### config.mk
export PLATFORM = asap7
export DESIGN_NAME = hex_word_uart_tx
export DESIGN_NICKNAME = d
export VERILOG_FILES = /design/src/rtl/hex_word_uart_tx.sv
export SDC_FILE = /design/constraint.sdc
export NUM_CORES = 1
export LEC_CHECK = 0
export BUFFER_PORTS_ARGS = -buffer_cell BUFx4_ASAP7_75t_R
export CAP_MARGIN = 20
export CORE_UTILIZATION = 47
export CORNER = BC
export CTS_BUF_LIST = BUFx8_ASAP7_75t_R
export DETAILED_ROUTE_END_ITERATION = 8
export PLACE_DENSITY = 0.68
export SYNTH_ARGS = -nofsm -noshare
export SYNTH_HDL_FRONTEND = slang
export SYNTH_SLANG_ARGS = --single-unit
### constraint.sdc
# times in ps, capacitances in fF
create_clock -name CK_i -period 310 [get_ports CK_i]
set_input_delay 31 -clock CK_i [delete_from_list [all_inputs] [get_ports CK_i]]
set_output_delay 31 -clock CK_i [all_outputs]
set_load 1 [all_outputs]
### src/rtl/hex_word_uart_tx.sv
// Sends a C_WIDTH-bit word as uppercase ASCII hex followed by CR LF over a UART line.
// Define HEX_WORD_UART_TX_PARITY_EN to append an even-parity bit to every character.
module hex_word_uart_tx #(
  parameter int C_FCK         = 48_000_000,
  parameter int C_BAUD_RATE   = 19_200,
  parameter int C_WIDTH       = 32,
  parameter int C_STOP_BITS   = 1,
  parameter int C_AUTO_REPEAT = 0
) (
  input  logic               CK_i,
  input  logic               XARST_i,
  input  logic               CK_EE_i,
  input  logic [C_WIDTH-1:0] DAT_i,
  input  logic               REQ_i,
  output logic               ACK_o,
  output logic               BUSY_o,
  output logic               DONE_o,
  output logic               TXD_o
);

  localparam int C_DIV_LEN = C_FCK / C_BAUD_RATE;
`ifdef HEX_WORD_UART_TX_PARITY_EN
  localparam int C_PAR = 1;
`else
  localparam int C_PAR = 0;
`endif
  localparam int C_FRAME = 9 + C_PAR + C_STOP_BITS;
  localparam int C_NCHR  = C_WIDTH / 4 + 2;
  localparam int C_PW    = $clog2(C_DIV_LEN);
  localparam int C_CW    = $clog2(C_NCHR);

  localparam logic [C_PW-1:0] C_PRE_LAST = C_PW'(C_DIV_LEN - 1);
  localparam logic [3:0]      C_BIT_LAST = 4'(C_FRAME - 1);
  localparam logic [C_CW-1:0] C_CHR_LAST = C_CW'(C_NCHR - 1);

  typedef enum logic {S_IDLE, S_SEND} state_t;

  state_t             r_state;
  logic [C_WIDTH-1:0] r_word;
  logic [C_PW-1:0]    r_pre;
  logic [3:0]         r_bit;
  logic [C_CW-1:0]    r_chr;
  logic               r_txd;
  logic               r_ack;
  logic               r_busy;
  logic               r_done;

  // Character idx of the message: hex digits MSB nibble first, then CR, then LF.
  function automatic logic [7:0] charOf(input logic [C_WIDTH-1:0] word,
                                        input logic [C_CW-1:0] idx);
    logic [C_WIDTH-1:0] sh;
    logic [3:0]         nib;
    if (idx == C_CW'(C_NCHR - 2)) return 8'h0D;
    if (idx == C_CW'(C_NCHR - 1)) return 8'h0A;
    sh  = word >> (C_WIDTH - 4 - 4 * int'(idx));
    nib = sh[3:0];
    return (nib < 4'd10) ? {4'h3, nib} : (8'h37 + {4'h0, nib});
  endfunction

  // Line level for frame position b: start, data LSB first, optional parity, stops.
  function automatic logic bitOf(input logic [7:0] ch, input logic [3:0] b);
    logic [2:0] k;
    k = 3'(b - 4'd1);
    if (b == 4'd0) return 1'b0;
    if (b <= 4'd8) return ch[k];
    if (C_PAR != 0 && b == 4'd9) return ^ch;
    return 1'b1;
  endfunction

  // TXD is registered from the next bit position so it changes exactly on the bit edge.
  always_ff @(posedge CK_i or negedge XARST_i) begin
    if (!XARST_i) begin
      r_state <= S_IDLE;
      r_word  <= '0;
      r_pre   <= '0;
      r_bit   <= '0;
      r_chr   <= '0;
      r_txd   <= 1'b1;
      r_ack   <= 1'b0;
      r_busy  <= 1'b0;
      r_done  <= 1'b0;
    end else begin
      r_ack  <= 1'b0;
      r_done <= 1'b0;
      if (CK_EE_i) begin
        case (r_state)
          S_IDLE: begin
            if (REQ_i || C_AUTO_REPEAT != 0) begin
              r_word  <= DAT_i;
              r_state <= S_SEND;
              r_pre   <= '0;
              r_bit   <= '0;
              r_chr   <= '0;
              r_txd   <= 1'b0;
              r_ack   <= 1'b1;
              r_busy  <= 1'b1;
            end
          end
          S_SEND: begin
            if (r_pre == C_PRE_LAST) begin
              r_pre <= '0;
              if (r_bit == C_BIT_LAST) begin
                r_bit <= '0;
                if (r_chr == C_CHR_LAST) begin
                  r_chr   <= '0;
                  r_state <= S_IDLE;
                  r_busy  <= 1'b0;
                  r_done  <= 1'b1;
                  r_txd   <= 1'b1;
                end else begin
                  r_chr <= r_chr + 1'b1;
                  r_txd <= 1'b0;
                end
              end else begin
                r_bit <= r_bit + 4'd1;
                r_txd <= bitOf(charOf(r_word, r_chr), r_bit + 4'd1);
              end
            end else begin
              r_pre <= r_pre + 1'b1;
            end
          end
          default: r_state <= S_IDLE;
        endcase
      end
    end
  end

  assign ACK_o  = r_ack;
  assign BUSY_o = r_busy;
  assign DONE_o = r_done;
  assign TXD_o  = r_txd;

endmodule

==> run_summary.xml <==
<?xml version="1.0" encoding="UTF-8"?>
<metrics>
  <group name="status">
    <metric name="run_status" unit="">complete, no violations</metric>
  </group>
  <group name="clock_network">
    <metric name="cts_clk_pin_slew_worst_paths" unit="ps">12</metric>
    <metric name="htree_num_levels" unit="">3</metric>
    <metric name="cts.sinks" unit="">57</metric>
    <metric name="cts.hold.buffers_added" unit="">0</metric>
    <metric name="postCtsResizedCells" unit="">0</metric>
    <metric name="clk_path_buf_depth" unit="">2</metric>
    <metric name="tritoncts" unit="">done</metric>
    <metric name="worst_skew_pair.late_latency" unit="ps">40</metric>
    <metric name="cts_made_buffers" unit="">9</metric>
    <metric name="cts_root_buf" unit="">BUFx8</metric>
    <metric name="cts_setup_buffers" unit="">0</metric>
  </group>
  <group name="routing">
    <metric name="antenna_left" unit="">0</metric>
    <metric name="detail_route.wirelength" unit="um">828</metric>
    <metric name="drc_errors" unit="">0</metric>
    <metric name="via_per_inst" unit="">6.487</metric>
    <metric name="detail_route.iter0.violations" unit="">137</metric>
    <metric name="routed_wire_length_per_instance" unit="um">1.686</metric>
    <metric name="count_of_vias_placed_by_the_detailed_router" unit="">3185</metric>
    <metric name="drt_pre_antenna_iters" unit="">4</metric>
  </group>
  <group name="sta">
    <metric name="timing.final.crit_period" unit="ps">267.8</metric>
    <metric name="timing.max_slew.rel_slack" unit="">0.6626</metric>
    <metric name="setup-violations-final" unit="">0</metric>
    <metric name="grt_setup_unrepaired" unit="">false</metric>
    <metric name="least_margin_pin_slew" unit="ps">108.0</metric>
    <metric name="tns" unit="ps">0</metric>
    <metric name="timing.clock.skew" unit="ps">3.178</metric>
    <metric name="timing.final.max_slew_violations" unit="">0</metric>
    <metric name="final_hold_viol_count" unit="">0</metric>
    <metric name="post-route-period-util" unit="">0.8639</metric>
    <metric name="timing.final.ws_setup" unit="ps">42.19</metric>
    <metric name="timing.fmax" unit="MHz">3734</metric>
  </group>
  <group name="grt">
    <metric name="global_route.overflow_total" unit="">0</metric>
    <metric name="gr-usage-all-layers" unit="">0.07547</metric>
    <metric name="maximum_number_of_pins_on_one_net_before_global_route_repair" unit="">58</metric>
    <metric name="grt_pass1_vias" unit="">2948</metric>
    <metric name="grt_pass1_wl" unit="um">1375</metric>
  </group>
  <group name="layout">
    <metric name="layout-area-overhead-vs-synth" unit="%">20.82</metric>
    <metric name="layout_common_cells" unit="">DFFASRHQNx1, TIEHIx1, AO21x1, BUFx4, NOR2x1</metric>
    <metric name="fin_nets" unit="">450</metric>
    <metric name="n_diodes" unit="">0</metric>
    <metric name="fillers" unit="">525</metric>
    <metric name="drive_gt1_frac" unit="">0.2768</metric>
  </group>
  <group name="die">
    <metric name="dieArea" unit="um2">142.9</metric>
    <metric name="io_pins" unit="">40</metric>
    <metric name="die_h" unit="um">11.95</metric>
    <metric name="die_width" unit="um">11.95</metric>
    <metric name="row_count" unit="">36</metric>
    <metric name="start_util" unit="">0.4848</metric>
    <metric name="core_area" unit="um2">96.05</metric>
  </group>
  <group name="synthesis">
    <metric name="netlist.area_leader.share" unit="">0.4640</metric>
    <metric name="synth_warnings" unit="">1</metric>
    <metric name="post_synth_inst_count" unit="">320</metric>
    <metric name="synth_area_leader_cell" unit="">DFFASRHQNx1</metric>
    <metric name="postSynth.topFlopCell" unit="">DFFASRHQNx1</metric>
    <metric name="synth.distinct_cells" unit="">35</metric>
    <metric name="async_reset_ff_frac" unit="">1.000</metric>
    <metric name="syn-mean-instance-area" unit="um2">0.1455</metric>
    <metric name="synth-seq-cells" unit="">57</metric>
    <metric name="seq_area_frac_synth" unit="">0.4640</metric>
    <metric name="synth_area_leaders" unit="">DFFASRHQNx1, AO21x1, NOR2x1</metric>
    <metric name="cell_area_synth" unit="um2">46.57</metric>
  </group>
  <group name="power">
    <metric name="p_total" unit="uW">725.7</metric>
    <metric name="pwr_density_cell" unit="mW/mm2">12900</metric>
    <metric name="worst_ir_drop_vdd" unit="mV">4.380</metric>
    <metric name="power.leakage" unit="nW">29.59</metric>
  </group>
  <group name="setup_path">
    <metric name="worstSetupStartpointType" unit="">flip-flop</metric>
    <metric name="critical_path_peak_fanout" unit="">15</metric>
    <metric name="arrival" unit="ps">292</metric>
    <metric name="path_class" unit="">reg -&gt; reg</metric>
    <metric name="r2r_startpoint" unit="">r_chr[2]$_DFFE_PN0P_</metric>
    <metric name="setup.reg_to_reg.worst_slack" unit="ps">42</metric>
    <metric name="critical_path_required" unit="ps">335</metric>
    <metric name="setup.worst_path.start" unit="">r_chr[2]$_DFFE_PN0P_</metric>
    <metric name="end_kind" unit="">flip-flop</metric>
  </group>
  <group name="place">
    <metric name="gp_routability_congestion" unit="">0.5919</metric>
    <metric name="place_hpwl" unit="um">612.9</metric>
    <metric name="io_buffers" unit="">39</metric>
    <metric name="detailedPlace.worstSlack" unit="ps">47.23</metric>
  </group>
  <group name="flow_run">
    <metric name="cap_viol_max_count" unit="">0</metric>
  </group>
  <group name="min_path">
    <metric name="class_of_the_tightest_hold_or_removal_check" unit="">in -&gt; async</metric>
  </group>
</metrics>
[state kept, by name (all words and copies together) (netlist names)]
| signal | flops |
|---|---|
| TXD_o | 1 |
| r_bit | 4 |
| ACK_o | 1 |
| BUSY_o | 1 |
| r_word | 32 |
| DONE_o | 1 |
| r_chr | 4 |
| r_state | 1 |
| r_pre | 12 |
[routing by layer]
metal,share of wire,vias up,wire length [um],track usage
M2,0.42,1765,350,0.1894
M1,-,1227,-,-
M7,0,-,0,0
M3,0.46,163,380,0.1384
M6,0,0,0,0
M5,0.036,0,30,0.02085
M4,0.080,30,66,0.02502
[critical path, cell delays in order, from the launching register on]
cell and delay (ps):
DFFASRHQNx1 60, BUFx3 33, AND2x2 20, AO21x1 15, AO22x1 22, OR3x1 30, OAI21x1 8, AND4x1 24
OA31x2 22, AO21x2 15
[synth_stat cells (all sizes together), types with 3 or more instances]
master     number
OR3            14
INV            21
AO32            3
OAI21          11
XNOR2           3
AND4            5
NAND2          26
AO21           54
OA21           11
AND3            7
NOR2           39
AOI21           4
OA211           5
AO33            4
BUF            17
DFFASRHQN      57
AND2           18
OR2             5
AO22            3
[final timing paths]
path	depth (start not counted)	to
min	1	r_pre[4]$_DFFE_PN0P_
min in group CK_i	2	r_word[18]$_DFFE_PN0P_
min reg2reg	2	BUSY_o$_DFFE_PN0P_
max reg2reg	9	TXD_o$_DFFE_PN1P_
max	9	TXD_o$_DFFE_PN1P_
max in group asynchronous	1	TXD_o$_DFFE_PN1P_
[cells by family (layout without fill, tap and decap cells)]
group           count (synthesis)  in the layout  share of synthesized area
compound gates                100            100                     0.2242
xor+xnor                        5              5                    0.01785
buf+inv                        38             81                    0.05448
flops                          57             57                     0.4640
other cells                     1             57                  0.0009393
simple gates                  119            119                     0.2386
[where the power goes]
part | leakage (nW) | internal, mW | switching, mW
clock network | 1.92 | 0.167 | 0.112
registers | 6.77 | 0.269 | 0.0394
logic | 20.9 | 0.0820 | 0.0565
[metrics by stage]
step           cell area, um2  hold slack (ps)  std cells  utilization
3_5_place_dp            53.98            48.19        475       0.5619
3_3_place_gp            53.98            48.03        475       0.5619
5_1_grt                 56.26            7.925        491       0.5858
2_1_floorplan           49.02            5.208        376            -
6_report                56.26            6.712        491       0.5858
4_1_cts                 56.26            9.245        491       0.5858
[cell type report]
type	instances	area (um2)	share of cell area
tie	57	2.493	0.04431
inverter	21	0.9769	0.01736
multi-input combinational	224	22.38	0.3978
clock inverter	5	0.3645	0.006478
tap	72	2.100	0.03732
clock buffer	11	1.925	0.03421
sequential	57	21.61	0.3840
timing repair buffer	44	4.418	0.07852
Note: power is estimated with default switching activity, not from simulation.
